**config.mk**
```make
export PLATFORM = ihp-sg13g2
export DESIGN_NAME = cmd_fifo_arbiter
export DESIGN_NICKNAME = d
export VERILOG_FILES = /design/src/rtl/cmd_fifo_arbiter.sv
export SDC_FILE = /design/constraint.sdc
export NUM_CORES = 1
export LEC_CHECK = 0
export BUFFER_PORTS_ARGS = -buffer_cell sg13g2_buf_2
export CORE_ASPECT_RATIO = 0.75
export CORE_MARGIN = 24
export CORE_UTILIZATION = 45
export DETAILED_ROUTE_END_ITERATION = 12
export PLACE_DENSITY = 0.74
export SLEW_MARGIN = 20
export SYNTH_ARGS = -nofsm -noshare
export SYNTH_HDL_FRONTEND = slang
export SYNTH_SLANG_ARGS = --single-unit
```
**constraint.sdc**
```tcl
create_clock -name Clk -period 3.33 [get_ports Clk]
set_input_delay 0.666 -clock Clk [delete_from_list [all_inputs] [get_ports Clk]]
set_output_delay 0.666 -clock Clk [all_outputs]
set_load 0.02 [all_outputs]
```
**src/rtl/cmd_fifo_arbiter.sv**
```systemverilog
`default_nettype none
// cmd_fifo_arbiter: round-robin, command-locked arbiter driving the FIFO_HS_CMD write port.
// Rev 1.0 - initial release.
module cmd_fifo_arbiter #(
  parameter  int NUM_REQ = 2,
  parameter  int CMD_W   = 179,
  parameter  int CNT_W   = 32,
  localparam int ID_W    = (NUM_REQ > 1) ? $clog2(NUM_REQ) : 1
) (
  input  logic                     Clk,
  input  logic                     Reset,
  input  logic [NUM_REQ-1:0]       req_valid,
  input  logic [NUM_REQ-1:0]       req_last,
  input  logic [NUM_REQ*CMD_W-1:0] req_data,
  output logic [NUM_REQ-1:0]       req_ready,
  output logic [CMD_W-1:0]         fifo_data,
  output logic                     fifo_wr_en,
  input  logic                     fifo_full,
  output logic [ID_W-1:0]          grant_id,
  output logic                     busy,
  output logic [CNT_W-1:0]         beat_cnt
);

  typedef enum logic [0:0] {
    IDLE   = 1'b0,
    LOCKED = 1'b1
  } state_t;

  state_t             state;
  logic [ID_W-1:0]    rr_ptr;
  logic [ID_W-1:0]    grant_r;
  logic               out_vld;
  logic [CMD_W-1:0]   out_data;
  logic [CNT_W-1:0]   cnt_r;

  logic               can_load;
  logic               found;
  logic               accept;
  logic               sel_last;
  logic [ID_W-1:0]    pick;
  logic [ID_W-1:0]    sel;
  logic [ID_W:0]      idx;
  logic [CMD_W-1:0]   sel_data;
  logic [CMD_W-1:0]   beats [NUM_REQ];

  for (genvar i = 0; i < NUM_REQ; i++) begin : g_unpack
    assign beats[i] = req_data[i*CMD_W +: CMD_W];
  end

  // Write strobe is combinational on Full so the FIFO never sees a write while full.
  assign fifo_wr_en = out_vld & ~fifo_full;
  assign can_load   = ~out_vld | fifo_wr_en;

  // Descending scan so the smallest offset from rr_ptr is the one that sticks.
  always_comb begin
    found = 1'b0;
    pick  = '0;
    idx   = '0;
    for (int k = NUM_REQ - 1; k >= 0; k--) begin
      idx = {1'b0, rr_ptr} + (ID_W+1)'(k);
      if (idx >= (ID_W+1)'(NUM_REQ))
        idx = idx - (ID_W+1)'(NUM_REQ);
      if (req_valid[idx[ID_W-1:0]]) begin
        found = 1'b1;
        pick  = idx[ID_W-1:0];
      end
    end
  end

  assign sel      = (state == LOCKED) ? grant_r : pick;
  assign sel_data = beats[sel];
  assign sel_last = req_last[sel];

  // While locked, ready depends only on the lock and the output stage.
  always_comb begin
    req_ready = '0;
    if (state == LOCKED)
      req_ready[grant_r] = can_load;
    else if (can_load && found)
      req_ready[pick] = 1'b1;
  end

  assign accept = |(req_valid & req_ready);

  function automatic logic [ID_W-1:0] next_id(input logic [ID_W-1:0] id);
    return (id == ID_W'(NUM_REQ - 1)) ? '0 : id + 1'b1;
  endfunction

  always_ff @(posedge Clk) begin
    if (Reset) begin
      state    <= IDLE;
      rr_ptr   <= '0;
      grant_r  <= '0;
      out_vld  <= 1'b0;
      out_data <= '0;
      cnt_r    <= '0;
    end else begin
      if (fifo_wr_en)
        cnt_r <= cnt_r + 1'b1;

      if (accept) begin
        out_vld  <= 1'b1;
        out_data <= sel_data;
      end else if (fifo_wr_en) begin
        out_vld  <= 1'b0;
      end

      if (accept) begin
        grant_r <= sel;
        if (sel_last) begin
          state  <= IDLE;
          rr_ptr <= next_id(sel);
        end else begin
          state  <= LOCKED;
        end
      end
    end
  end

  assign fifo_data = out_data;
  assign grant_id  = grant_r;
  assign beat_cnt  = cnt_r;
  assign busy      = (state == LOCKED) | out_vld;

endmodule
`default_nettype wire

```
**ihp-sg13g2_excerpts/config.mk**
```make
# Some lines of ihp-sg13g2/config.mk
# The design's config.mk overrides what is set with ?=.
export DONT_USE_CELLS += \
sg13g2_lgcp_1 \
sg13g2_sighold \
sg13g2_slgcp_1 \
sg13g2_dfrbp_2
export CORE_MARGIN ?= 17.5
export PLACE_DENSITY ?= 0.65
export MIN_ROUTING_LAYER    ?= Metal2
export MAX_ROUTING_LAYER    ?= Metal5
```
**ihp-sg13g2_excerpts/tech.lef**
```lef
# Some lines of ihp-sg13g2/lef/sg13g2_tech.lef
LAYER Metal2
  TYPE ROUTING ;
  DIRECTION VERTICAL ;
  PITCH 0.48 ;
  WIDTH 0.20 ;
END Metal2
LAYER Metal3
  TYPE ROUTING ;
  DIRECTION HORIZONTAL ;
  PITCH 0.42 ;
  WIDTH 0.20 ;
END Metal3
LAYER Metal4
  TYPE ROUTING ;
  DIRECTION VERTICAL ;
  PITCH 0.48 ;
  WIDTH 0.20 ;
END Metal4
LAYER Metal5
  TYPE ROUTING ;
  DIRECTION HORIZONTAL ;
  PITCH 0.42 ;
  WIDTH 0.20 ;
END Metal5
# Some lines of ihp-sg13g2/lef/sg13g2_stdcell.lef
SITE CoreSite
  CLASS CORE ;
  SIZE 0.48 BY 3.78 ;
END CoreSite
```
**ihp-sg13g2_excerpts/setRC.tcl**
```tcl
# Some lines of ihp-sg13g2/setRC.tcl
# kohm/um and pF/um, for estimates until the routed wires are extracted.
set_layer_rc -layer Metal2 -resistance 2.53519E-03 -capacitance 1.69121E-04
set_layer_rc -layer Metal3 -resistance 1.54329E-03 -capacitance 1.82832E-04
set_layer_rc -layer Metal4 -resistance 6.31424E-04 -capacitance 1.66454E-04
set_layer_rc -layer Metal5 -resistance 6.84051E-04 -capacitance 8.57431E-05
set_wire_rc -signal -resistance 2.07259E-03 -capacitance 1.73072E-04
set_wire_rc -clock -resistance 2.48603E-03 -capacitance 1.44812E-04
```
**ihp-sg13g2_excerpts/cells.lib**
```liberty
/* An excerpt, not the whole library; the values are those that the flow read. Cells: for some kinds
   of gate, the type with the most total area after synthesis (run 1). It also covers part of the
   worst setup path after synthesis (run 1). Some of that path's arcs have their delay table, in
   full. Further tables are examples, with their first few index points only. Other cells,
   attributes and tables are omitted. */
/* ihp-sg13g2/lib/sg13g2_stdcell_typ_1p20V_25C.lib */
library (sg13g2_stdcell_typ_1p20V_25C) {
  delay_model : table_lookup;
  capacitive_load_unit (1,pf);
  leakage_power_unit : "1pW";
  time_unit : "1ns";
  voltage_unit : "1V";
  nom_temperature : 25;
  nom_voltage : 1.2;
  operating_conditions (sg13g2_stdcell_typ_1p20V_25C) {
    process : 1;
    temperature : 25;
    voltage : 1.2;
  }
  lu_table_template (TIMING_DELAY_7x7ds1) {
    variable_1 : input_net_transition;
    variable_2 : total_output_net_capacitance;
  }
  power_lut_template (passive_POWER_7x1ds1) {
    variable_1 : input_transition_time;
  }
  cell (sg13g2_a21oi_1) {
    area : 9.072;
    cell_leakage_power : 114.477;
    pin (Y) {
      direction : "output";
      function : "!((A1*A2)+B1)";
    }
    pin (A1) {
      direction : "input";
      capacitance : 0.00301392;
      rise_capacitance : 0.00298592;
      fall_capacitance : 0.00304192;
    }
    pin (A2) {
      direction : "input";
      capacitance : 0.00304949;
      rise_capacitance : 0.00309582;
      fall_capacitance : 0.00300316;
    }
    pin (B1) {
      direction : "input";
      capacitance : 0.00287829;
      rise_capacitance : 0.0029488;
      fall_capacitance : 0.00280779;
    }
  }
  cell (sg13g2_dfrbpq_1) {
    area : 48.9888;
    cell_leakage_power : 510.516;
    pin (Q) {
      direction : "output";
      function : "IQ";
    }
    pin (CLK) {
      direction : "input";
      capacitance : 0.00276968;
      rise_capacitance : 0.00296935;
      fall_capacitance : 0.00253673;
      internal_power () {
        rise_power (passive_POWER_7x1ds1) {
          index_1 ("0.0186, 0.0966");
          values ( \
            "0.0110468, 0.0106605" \
          );
        }
      }
    }
    pin (D) {
      direction : "input";
      capacitance : 0.00141962;
      rise_capacitance : 0.00140953;
      fall_capacitance : 0.00142972;
    }
    pin (RESET_B) {
      direction : "input";
      capacitance : 0.00508666;
      rise_capacitance : 0.00509659;
      fall_capacitance : 0.00507838;
    }
    ff (IQ,IQN) {
      clear : "RESET_B'";
      clocked_on : "CLK";
      next_state : "D";
    }
  }
  cell (sg13g2_nand2_1) {
    area : 7.2576;
    pin (Y) {
      direction : "output";
      function : "!(A*B)";
      timing () {
        related_pin : "B";
        timing_sense : negative_unate;
        timing_type : combinational;
        cell_rise (TIMING_DELAY_7x7ds1) {
          index_1 ("0.0186, 0.0966, 0.174, 0.3294, 0.6408, 1.263, 2.5074");
          index_2 ("0.001, 0.0234, 0.039, 0.0648, 0.108, 0.18, 0.3");
          values ( \
            "0.0264791, 0.090237, 0.133536, 0.204924, 0.324401, 0.523744, 0.855106", \
            "0.0522366, 0.133473, 0.178013, 0.249646, 0.36911, 0.568743, 0.899858", \
            "0.0659379, 0.1681, 0.217453, 0.29175, 0.411651, 0.610547, 0.942475", \
            "0.0840519, 0.222351, 0.284003, 0.369849, 0.497313, 0.699015, 1.03054", \
            "0.106256, 0.301444, 0.384298, 0.495999, 0.649235, 0.869541, 1.20945", \
            "0.131124, 0.403961, 0.522651, 0.673976, 0.877915, 1.15026, 1.53505", \
            "0.154918, 0.530652, 0.699457, 0.919187, 1.20134, 1.57142, 2.06205" \
          );
        }
      }
    }
    pin (A) {
      direction : "input";
      capacitance : 0.00288593;
      rise_capacitance : 0.00292764;
      fall_capacitance : 0.00284422;
    }
    pin (B) {
      direction : "input";
      capacitance : 0.00297812;
      rise_capacitance : 0.00309603;
      fall_capacitance : 0.0028602;
    }
  }
  cell (sg13g2_nand3b_1) {
    area : 12.7008;
    cell_leakage_power : 134.524;
    pin (Y) {
      direction : "output";
      function : "!(!A_N*B*C)";
    }
    pin (A_N) {
      direction : "input";
      capacitance : 0.00222256;
      rise_capacitance : 0.00225252;
      fall_capacitance : 0.00219259;
    }
    pin (B) {
      direction : "input";
      capacitance : 0.00297309;
      rise_capacitance : 0.00307879;
      fall_capacitance : 0.00286738;
    }
    pin (C) {
      direction : "input";
      capacitance : 0.00298984;
      rise_capacitance : 0.00311115;
      fall_capacitance : 0.00286853;
    }
  }
  cell (sg13g2_nor3_1) {
    area : 9.072;
    pin (Y) {
      direction : "output";
      function : "!(A+B+C)";
      timing () {
        related_pin : "B";
        timing_sense : negative_unate;
        timing_type : combinational;
        cell_rise (TIMING_DELAY_7x7ds1) {
          index_1 ("0.0186, 0.0966, 0.174, 0.3294, 0.6408, 1.263, 2.5074");
          index_2 ("0.001, 0.0234, 0.039, 0.0648, 0.108, 0.18, 0.3");
          values ( \
            "0.0713288, 0.270165, 0.406929, 0.632144, 1.00944, 1.63824, 2.68612", \
            "0.0964829, 0.298894, 0.436026, 0.66196, 1.03993, 1.66866, 2.71678", \
            "0.112423, 0.325133, 0.462346, 0.688677, 1.06671, 1.69619, 2.74478", \
            "0.133441, 0.375226, 0.51581, 0.743072, 1.12124, 1.75103, 2.80035", \
            "0.161297, 0.45986, 0.614888, 0.851935, 1.23404, 1.86441, 2.91316", \
            "0.203621, 0.587076, 0.772111, 1.03961, 1.44614, 2.08793, 3.13766", \
            "0.268895, 0.768212, 1.00489, 1.33168, 1.80298, 2.50073, 3.58586" \
          );
        }
      }
    }
    pin (A) {
      direction : "input";
      capacitance : 0.00301098;
      rise_capacitance : 0.00297013;
      fall_capacitance : 0.00305182;
    }
    pin (B) {
      direction : "input";
      capacitance : 0.00302226;
      rise_capacitance : 0.00301265;
      fall_capacitance : 0.00303188;
    }
    pin (C) {
      direction : "input";
      capacitance : 0.00289876;
      rise_capacitance : 0.00297618;
      fall_capacitance : 0.00282134;
    }
  }
  cell (sg13g2_or3_1) {
    area : 12.7008;
    cell_leakage_power : 121.923;
    pin (X) {
      direction : "output";
      function : "(A+B+C)";
    }
    pin (A) {
      direction : "input";
      capacitance : 0.00259423;
      rise_capacitance : 0.00260481;
      fall_capacitance : 0.00258366;
    }
    pin (B) {
      direction : "input";
      capacitance : 0.00252763;
      rise_capacitance : 0.00256438;
      fall_capacitance : 0.00249088;
    }
    pin (C) {
      direction : "input";
      capacitance : 0.00240308;
      rise_capacitance : 0.00249939;
      fall_capacitance : 0.00230678;
    }
  }
}
```
# == Cells and area after synthesis (run 1), for the excerpt's cell types ==
# synth_cells_by_type
cell_type,count,total_area_um2
dfrbpq_1,215,10532.6
a21oi_1,364,3302.2
or3_1,180,2286.1
nand3b_1,179,2273.4
nand2_1,14,101.6
nor3_1,10,90.7
types not in the excerpt (23),669,5579.3
total,1631,24166.0

# == Cell delays on the worst setup path before layout (run 1) ==
# No wires, ideal clock.
# synth_launch
path_type,input-to-output
input_arrival_ns,0.6660
# synth_path_arcs
cell_type,pins,edge_in_out,in_slew_ns,load_pF,cell_delay_ns
nand2_1,B -> Y,fall -> rise,0.0000,0.0111,0.0471
buf_1,A -> X,rise -> rise,0.0571,0.0229,0.1307
buf_1,A -> X,rise -> rise,0.1020,0.0237,0.1516
buf_1,A -> X,rise -> rise,0.1053,0.0305,0.1716
inv_1,A -> Y,rise -> fall,0.1328,0.0059,0.0641
nor3_1,B -> Y,fall -> rise,0.0450,0.0200,0.2495
# synth_capture
t_arrival_ns,1.4806
t_required_ns,2.6640
slack_ns,1.1834

==> metrics, run 1 <==
max-fanout violation count 0; minimum clock period 2290 ps; Max Clock Skew 17.5 ps; Worst Setup End Kind flop; Non-Filler Instances 2544; Vias 15328; total CTS buffers 32; Starting Density 0.460; Fmax 437 MHz; max incr delay on CP 440 ps; Final WS setup 1040 ps; Worst EP required 3510 ps; Rel. slew slack 0.790; critical-path cell list buf_2, nand2_1, buf_1, nand2_1, a21oi_1, a21oi_1, buf_8, buf_1, buf_1, buf_1, a21oi_1; TritonCTS clock tree built; n_diodes 0; Metal3 wire length 33200 µm; share of the synthesized area in the top cell type 0.436; vias in the first global route 15263; Core Area 0.0526 mm²; final hold violation count 0; DRT Metal2 WL 42900 µm; HPWL Detailed 69500 µm; WL final 81500 µm; Synth area leader dfrbpq_1; # Taps 0; MaxCap Viol Count 0; outcome finished, final reports clean; critical path class input port to flop; Critical Path Source Type input port; crit path max fanout 8; Rows 52; # DRC 0; RSZ-0062 raised after global routing false; WL Metal4 5380 µm; Avg Inst Size Synth 14.8 µm²; PostCTS Resize Cnt 0; worst min-delay path class flop to flop; Cells after Synth 1631; slowest CP cell a21oi_1; global-route wire length before repair 117000 µm; pin count of the biggest net entering global routing 9; TNS Setup 0 ps; Placement Setup Slack 650 ps; Hold Buf Count CTS 0; placed insts 2510; P_leak 1400 nW; Boundary Pins 581; crit-path most repeated cell buf_1; Clock Latency Late Sink 310 ps; Port Buf Inserts 580; Root Driver buf_8; Synth Register Bits 215; Power Density 221 mW/mm²; Layout Utilization 0.628; Synth Flop Type dfrbpq_1; DR vias/cell 6.03; die area 0.0785 mm²; synthesized area 0.0242 mm²; global route overflow 0; Min Hold Slack 283 ps; Tightest Pin Transition 526 ps; Post-CTS Setup Bufs 0; clk buf depth 3; DIE WIDTH 316 µm; sequential fraction of the synthesis area 0.436; setup slack, reg-to-reg 1240 ps; Syn-to-layout area delta 36.5%; routed len/inst 32.0 µm; Die H 249 µm; Final GP Congestion 0.622; CTS sink count 215; crit path DAT 2460 ps; GRT Total Usage 0.130; TritonRoute pass-1 iters 5; initial antenna violation count 0; CTS clk-pin slew, worst paths 30 ps; Slew Limit Fails 0; ranking of synthesized cells by area dfrbpq_1, a21oi_1, or3_1; # nets final 2909; layout cell share with drive strength beyond 1 0.243; CTS H-tree lvls 2; maximum vdd drop 3500 µV; Tcrit/Tclk final 0.687; Syn. warnings 1; initial DRC count 1393; Setup-failing EPs final 0; Routed Antenna Nets 0; post-synth cell types 29
area by class of cell:
class	instances	area, µm²
Inverter	189	1030
Clock inverter	1	5.44
Multi-Input combinational cell	1037	11200
Timing Repair Buffer	854	7280
Sequential cell	215	10500
Fill cell	2860	19600
Tie cell	215	1560
Clock buffer	33	1390
layout by cell type (no fill, tap or decap):
cell type / n
buf_2: 582
a21oi_1: 364
buf_1: 270
dfrbpq_1: 215
tiehi: 215
inv_1: 190
nor4_1: 183
or3_1: 180
nand3b_1: 179
nor2_1: 37
buf_16: 28
xnor2_1: 17
nand2_1: 14
xor2_1: 13
nand3_1: 12
nor3_1: 10
nand4_1: 7
buf_8: 6
nand2b_1: 4
and2_1: 4
and3_1: 2
nor4_2: 2
a21o_1: 2
or2_1: 1
or4_1: 1
and4_1: 1
a221oi_1: 1
o21ai_1: 1
nor2b_1: 1
mux2_1: 1
buf_4: 1
cells by family (layout without fill, tap and decap cells):
kind of cell	count (synthesis)	count (layout)	synth area share
AND/OR/NAND/NOR	638	638	0.306
XOR/XNOR	30	30	0.0180
AO/OA/AOI/OAI	368	368	0.139
buffers and inverters	378	1077	0.101
other	1	215	0.000300
flip-flops	215	215	0.436
multiplexers	1	1	0.000751
stage by stage:
stage	area, µm²	total power [mW]
6_report	33000	7.29
5_1_grt	33000	7.53
4_1_cts	33000	7.30
3_5_place_dp	31600	5.21
3_3_place_gp	31600	5.18
2_1_floorplan	25700	4.60
critical path: cells and delay by family:
family | cells | cell delay [ps]
and+or+nand+nor | 2 | 250
AOI/OAI and AO/OA | 3 | 600
buffers and inverters | 6 | 950
sequential cells by signal (all words and copies together), names as in the netlist:
register and flops:
fifo_data 179, beat_cnt 32, grant_id 1, out_vld 1, rr_ptr 1, state 1
worst paths after layout:
check / endpoint / from / cells after the start
worst max-delay path: fifo_data[101] / fifo_full / 11
worst min-delay path: fifo_data[104] / fifo_data[104] / 2
worst max register to register: fifo_data[101] / out_vld / 10
worst min register to register: fifo_data[104] / fifo_data[104] / 2
power by group:
part / switching, mW / internal (mW) / total, mW
logic: 0.763 / 0.523 / 1.29
clock network: 0.772 / 1.33 / 2.10
registers: 0.0889 / 3.81 / 3.90
total: 1.62 / 5.66 / 7.29
synth_stat cells, types with 2 or more instances:
master / count
xnor2_1: 17
nor3_1: 10
nand2_1: 14
nor4_1: 183
nor2_1: 37
a21o_1: 2
buf_1: 173
nand3b_1: 179
and2_1: 4
a21oi_1: 364
or3_1: 180
dfrbpq_1: 215
nor4_2: 2
nand3_1: 12
and3_1: 2
inv_1: 189
buf_2: 15
xor2_1: 13
nand2b_1: 4
nand4_1: 7
routing by layer:
layer | vias to the layer above | track usage | part of all wire
Metal5 | - | 0 | 0.00077
Metal4 | 11 | 0.00852 | 0.066
Metal3 | 681 | 0.190 | 0.41
Metal1 | 7520 | - | -
Metal2 | 7116 | 0.336 | 0.53
Note: power is estimated with default switching activity, not from simulation.
==> run 2: changes to the inputs <==
==> constraint.sdc (replaced) <==
create_clock -name Clk -period 2.36 [get_ports Clk]
set_input_delay 0.472 -clock Clk [delete_from_list [all_inputs] [get_ports Clk]]
set_output_delay 0.472 -clock Clk [all_outputs]
set_load 0.02 [all_outputs]
==> run 2 against run 1 <==
Net effect: clock-buffer cell count unchanged; first-iteration DRC count decreased by 3.9%; sequential cell count unchanged; highest routed layer unchanged.
==> metrics, run 2 (synthesis results as in run 1) <==
outcome finished, final reports clean; Worst Setup End Kind flop; Clock Latency Late Sink 310 ps (about the same); layout cell share with drive strength beyond 1 0.245 (+0.00209); WL final 80400 µm (-1.3%); Vias 15442 (+0.74%); maximum vdd drop 7870 µV (+120%); Tcrit/Tclk final 0.723; pin count of the biggest net entering global routing 9 (unchanged); routed len/inst 31.4 µm (-1.9%); clk buf depth 3 (unchanged); fin area 0.0331 mm² (+0.41%); die area 0.0785 mm² (unchanged); Final WS setup 653 ps (-390 ps); most common cell after layout, fill and taps aside buf_2; Hold Buf Count CTS 0 (unchanged); GRT Total Usage 0.128 (-0.00204); Worst EP required 2540 ps (-970 ps); final hold violation count 0 (unchanged); Power Density 310 mW/mm² (+40%); vias in the first global route 14761 (-3.3%); P_leak 1380 nW (-1.1%); Syn-to-layout area delta 37.1%; Critical Path Source Type flop; Slew Limit Fails 0 (unchanged); DIE WIDTH 316 µm (unchanged); Final GP Congestion 0.612 (-1.6%); CTS sink count 215 (unchanged); Fmax 586 MHz; Placement Setup Slack 409 ps (-240 ps); MaxCap Viol Count 0 (unchanged); global route overflow 0 (unchanged); Routed Antenna Nets 0 (unchanged); global-route wire length before repair 114000 µm (-1.9%); crit path DAT 1890 ps (-570 ps); HPWL Detailed 68900 µm (-0.82%); Max Clock Skew 6.13 ps (-11.4 ps); initial DRC count 1338 (-3.9%); most frequent cells in the layout buf_2, a21oi_1, buf_1, dfrbpq_1, tiehi; worst min-delay path class flop to flop; CTS clk-pin slew, worst paths 30 ps (about the same); minimum clock period 1710 ps; PostCTS Resize Cnt 0 (unchanged); critical path class flop to flop; # Taps 0 (unchanged); Boundary Pins 581 (unchanged); Tightest Pin Transition 390 ps (-135 ps); Setup-failing EPs final 0 (unchanged); Rows 52 (unchanged); Rel. slew slack 0.844 (+0.0540); Root Driver buf_8; n_diodes 0 (unchanged); placed instance area 0.0317 mm² (+0.43%); Die H 249 µm (unchanged); initial antenna violation count 0 (unchanged); Core Area 0.0526 mm² (unchanged); max reg flops 179 (unchanged); CTS H-tree lvls 2 (unchanged); crit path max fanout 8 (unchanged); Starting Density 0.460 (unchanged); Layout Utilization 0.630 (+0.00259); post-route total power 10.3 mW (+41%); max-fanout violation count 0 (unchanged); total CTS buffers 32 (unchanged); Port Buf Inserts 580 (unchanged); DR vias/cell 6.03 (+0.15%); TritonRoute pass-1 iters 5 (unchanged); TritonCTS clock tree built; Post-CTS Setup Bufs 0 (unchanged); TNS Setup 0 ps (unchanged); # DRC 0 (unchanged); RSZ-0062 raised after global routing false; # nets final 2924 (+0.52%)
==> run 2: changes by cell type in the layout (fill, tap and decap cells not counted) <==
cell,change
buf_1,+6
buf_4,+2
buf_2,+7
==> run 2: worst paths after layout <==
check           startpoint             to  slack (ps)  cells past startpoint
max                  state  fifo_data[48]         650                      8
max reg2reg          state  fifo_data[48]         650                      8
min reg2reg  fifo_data[46]  fifo_data[46]         280                      2
min          fifo_data[46]  fifo_data[46]         280                      2
==> run 2: report_power, final <==
group / internal [mW] / total, mW / switching [mW]
Clock: 1.87 / 2.94 / 1.07
Sequential: 5.38 / 5.51 / 0.132
Combinational: 0.746 / 1.82 / 1.07
==> run 2: per-stage QoR <==
stage	std cells	hold slack [ps]
after detailed placement	2525	277
after floorplan	1845	263
after CTS	2559	285
after global routing	2559	294
after global placement	2525	274
final	2559	284
==> run 2: critical path: stages (launching register included) <==
cell and delay (ps):
dfrbpq_1 240, and2_1 260, buf_1 240, buf_2 180, buf_1 160, buf_1 190
nor4_1 90, or3_1 160, a21oi_1 70
==> run 2: layer usage <==
metal	part of all wire	up-vias	track usage	wire (µm)
Metal2	0.53	7254	0.330	42500
Metal1	-	7555	-	-
Metal4	0.059	8	0.00798	4740
Metal3	0.41	625	0.188	33000
Metal5	0.00098	-	0.000351	79
==> run 2: layout make-up <==
cell class	instances	area [µm²]
sequential	215	10500
inverter	189	1030
clock buffer	33	1390
multi-input combinational	1037	11200
clock inverter	1	5.44
tie	215	1560
fill	2873	19400
timing repair buffer	869	7410
==> run 3: changes to the inputs <==
--- a/config.mk
+++ b/config.mk
@@ -5,12 +5,13 @@
 export SDC_FILE = /design/constraint.sdc
 export NUM_CORES = 1
 export LEC_CHECK = 0
+export ABC_AREA = 1
 export BUFFER_PORTS_ARGS = -buffer_cell sg13g2_buf_2
 export CORE_ASPECT_RATIO = 0.75
 export CORE_MARGIN = 24
 export CORE_UTILIZATION = 45
 export DETAILED_ROUTE_END_ITERATION = 12
-export PLACE_DENSITY = 0.74
+export PLACE_DENSITY = 0.78
 export SLEW_MARGIN = 20
 export SYNTH_ARGS = -nofsm -noshare
 export SYNTH_HDL_FRONTEND = slang
==> constraint.sdc (replaced) <==
create_clock -name Clk -period 1.6 [get_ports Clk]
set_input_delay 0.32 -clock Clk [delete_from_list [all_inputs] [get_ports Clk]]
set_output_delay 0.32 -clock Clk [all_outputs]
set_load 0.02 [all_outputs]
==> run 3 against run 2 <==
Net effect: area after synthesis down 21%; maximum frequency up 14%; sequential share of layout area up 4.9 points; clock skew up 4.9 ps; worst setup slack worse by 550 ps; largest cell class is now registers; largest power group unchanged.
==> metrics, run 3 <==
outcome finished, final reports clean; ranking of synthesized cells by area dfrbpq_1, a21oi_1, o21ai_1; max reg flops 179 (unchanged); Clk pwr share 0.276 (-0.011); minimum clock period 1500 ps (-205 ps); Min Hold Slack 228 ps (-56.2 ps); most instantiated cells after synthesis a21oi_1, dfrbpq_1, o21ai_1; worst min-delay path class input port to flop; Worst Hold End beat_cnt[10]; total CTS buffers 32 (unchanged); global-route wire length before repair 89700 µm (-22%); Slew Limit Fails 0 (unchanged); Rel. slew slack 0.911 (+0.0662); synthesized area 0.0192 mm² (-21%); Critical Path Source Type flop; # DRC 0 (unchanged); Worst Setup End Kind flop; share of power burned in registers 0.534 (-0.003); worst r2r src state; Hold Crit Depth 2 (unchanged); MaxCap Viol Count 0 (unchanged); DIE WIDTH 286 µm (-9.3%); Synth Flop Type dfrbpq_1; Routed Antenna Nets 0 (unchanged); die area 0.0650 mm² (-17%); P_leak 992 nW (-28%); # nets final 2496 (-15%); Fmax 666 MHz (+14%); Port Buf Inserts 580 (unchanged); post-synth cell types 20 (-31%); clk buf depth 3 (unchanged); global route overflow 0 (unchanged); max-fanout violation count 0 (unchanged); Bufs and invs on worst path 5 (+1); WL final 64100 µm (-20%); Max Clock Skew 11.0 ps (+4.90 ps); critical path class flop to flop; fin area 0.0287 mm² (-13%); Sw Pwr 3.48 mW (+53%); final hold violation count 0 (unchanged); GRT Total Usage 0.122 (-0.00560); maximum vdd drop 10700 µV (+36%); final-layout fill cell count 2045 (-29%); Setup-failing EPs final 0 (unchanged); Avg Inst Size Synth 15.9 µm² (+7.2%); Clock Latency Late Sink 300 ps (about the same); n_diodes 0 (unchanged); Starting Density 0.463 (+0.00347); sequential standard cell area 0.0106 mm² (+0.21%); vias in the first global route 11530 (-22%); combined area of the multi-input logic cells 0.00773 mm² (-31%); most frequent cells in the layout buf_2, a21oi_1, tiehi, dfrbpq_1, o21ai_1; RSZ-0062 raised after global routing true; Power Density 541 mW/mm² (+75%); Rows 46 (-12%); routed len/inst 30.1 µm (-4.3%); delay-heaviest family, CP buffers and inverters; Synth Register Bits 215 (unchanged); Vias 11680 (-24%); crit path DAT 1670 ps (-220 ps); Placement Setup Slack -224 ps (-633 ps); TritonRoute pass-1 iters 5 (unchanged); Tightest Pin Transition 224 ps (-166 ps); CTS clk-pin slew, worst paths 30 ps (about the same); Worst EP required 1770 ps (-770 ps); # Taps 0 (unchanged); Power Internal 12.1 mW (+51%); Boundary Pins 581 (unchanged); pin count of the biggest net entering global routing 9 (unchanged); Core Area 0.0414 mm² (-21%); layout cell share with drive strength beyond 1 0.337 (+0.0920); most common cell after layout, fill and taps aside buf_2; placed instance area 0.0272 mm² (-14%); most common cell in the netlist a21oi_1; initial DRC count 681 (-49%); power share of the combinational group 0.190 (+0.013); initial antenna violation count 0 (unchanged); TritonCTS clock tree built; Syn-to-layout area delta 49.8%; DR vias/cell 5.48 (-9.2%); Reg2Reg Capture Point fifo_data[168]; min-delay src Reset; crit path max fanout 8 (unchanged); slowest CP cell dfrbpq_2; reg2reg path depth 13 (+5); CTS H-tree lvls 2 (unchanged); Synth area leader dfrbpq_1; share of the synthesized area in the top cell type 0.549 (+0.113); Final GP Congestion 0.633 (+3.5%); switching share of power 0.223 (+0.00218); Root Driver buf_8; Syn. warnings 1 (unchanged); max incr delay on CP 210 ps (-50 ps); setup slack, reg-to-reg 100 ps (-550 ps); Final WS setup 97.8 ps (-555 ps); critical-path cell list nand2b_1, a21oi_1, nand2b_2, inv_1, nor2_2, nand2_1, nand2_2, buf_8, buf_16, buf_2, buf_4, o21ai_1, a21oi_1; post-route total power 15.6 mW (+51%); crit-path most repeated cell a21oi_1; Cells after Synth 1207 (-26%); Die H 227 µm (-8.8%); HPWL Detailed 55200 µm (-20%); Tcrit/Tclk final 0.939 (+0.215); sequential fraction of the synthesis area 0.549 (+0.113); CTS sink count 215 (unchanged)
-- run 3: final cells by class --
cell class	instances	share of cell area
Clock inverter	1	0.000189
Sequential cell	215	0.367
Tie cell	215	0.0543
Timing Repair Buffer	779	0.255
Clock buffer	33	0.0483
Multi-Input combinational cell	857	0.269
Inverter	31	0.00619
-- run 3: worst register-to-register path, stage by stage, from the launching register on --
cell and delay [ps]:
dfrbpq_2 210, nand2b_1 90, a21oi_1 70, nand2b_2 120, inv_1 60, nor2_2 60, nand2_1 90, nand2_2 90
buf_8 120, buf_16 80, buf_2 120, buf_4 140, o21ai_1 60, a21oi_1 80
-- run 3: how the worst max path moves through the flow --
stage                             from        endpoint  slack, ps  cells past startpoint
after CTS                        state  fifo_data[168]          6                     12
after global routing             state  fifo_data[168]        -10                     13
after detailed placement  req_valid[1]  fifo_data[169]       -220                     14
after global placement       fifo_full    beat_cnt[31]         -1                     11
after floorplan              fifo_full    beat_cnt[26]          5                     10
final                            state  fifo_data[168]        100                     13
-- run 3: kinds of logic (layout without fill, tap and decap cells) --
group	Yosys count	count (layout)	share of synthesized area
other cells	1	215	0.000378
simple gates	305	305	0.140
flops	215	215	0.549
compound gates	552	552	0.261
buf+inv	134	844	0.0493
-- run 3: through the flow --
| step | setup TNS (ps) | instances | utilization |
|---|---|---|---|
| floorplan | 0 | 1421 | - |
| global placement | -1.28 | 2089 | 0.657 |
| detailed placement | -4240 | 2091 | 0.657 |
| CTS | 0 | 2125 | 0.692 |
| global route | -26.3 | 2131 | 0.694 |
| finish | 0 | 2131 | 0.694 |
-- run 3: timing repair --
item,4_1_cts,5_1_grt
gates cloned,0,0
hold buffers,0,0
gates resized for setup,5,22
setup buffers,0,6
pin swaps,0,10
endpoints found under the setup margin,17,40
endpoints found under the hold margin,0,0
-- run 3: power groups by stage --
stage | registers, mW | logic, mW | clock network, mW
finish | 8.31 | 2.96 | 4.29
global route | 8.35 | 3.20 | 4.50
CTS | 8.31 | 2.93 | 4.33
detailed placement | 8.36 | 2.91 | 0
global placement | 8.34 | 2.84 | 0
floorplan | 8.65 | 1.04 | 0
-- run 3: per-layer routing --
metal	global-route usage	routed length [µm]	vias up
Metal1	-	-	5974
Metal3	0.177	25500	339
Metal5	0	16	-
Metal2	0.327	36500	5362
Metal4	0.00119	2120	5
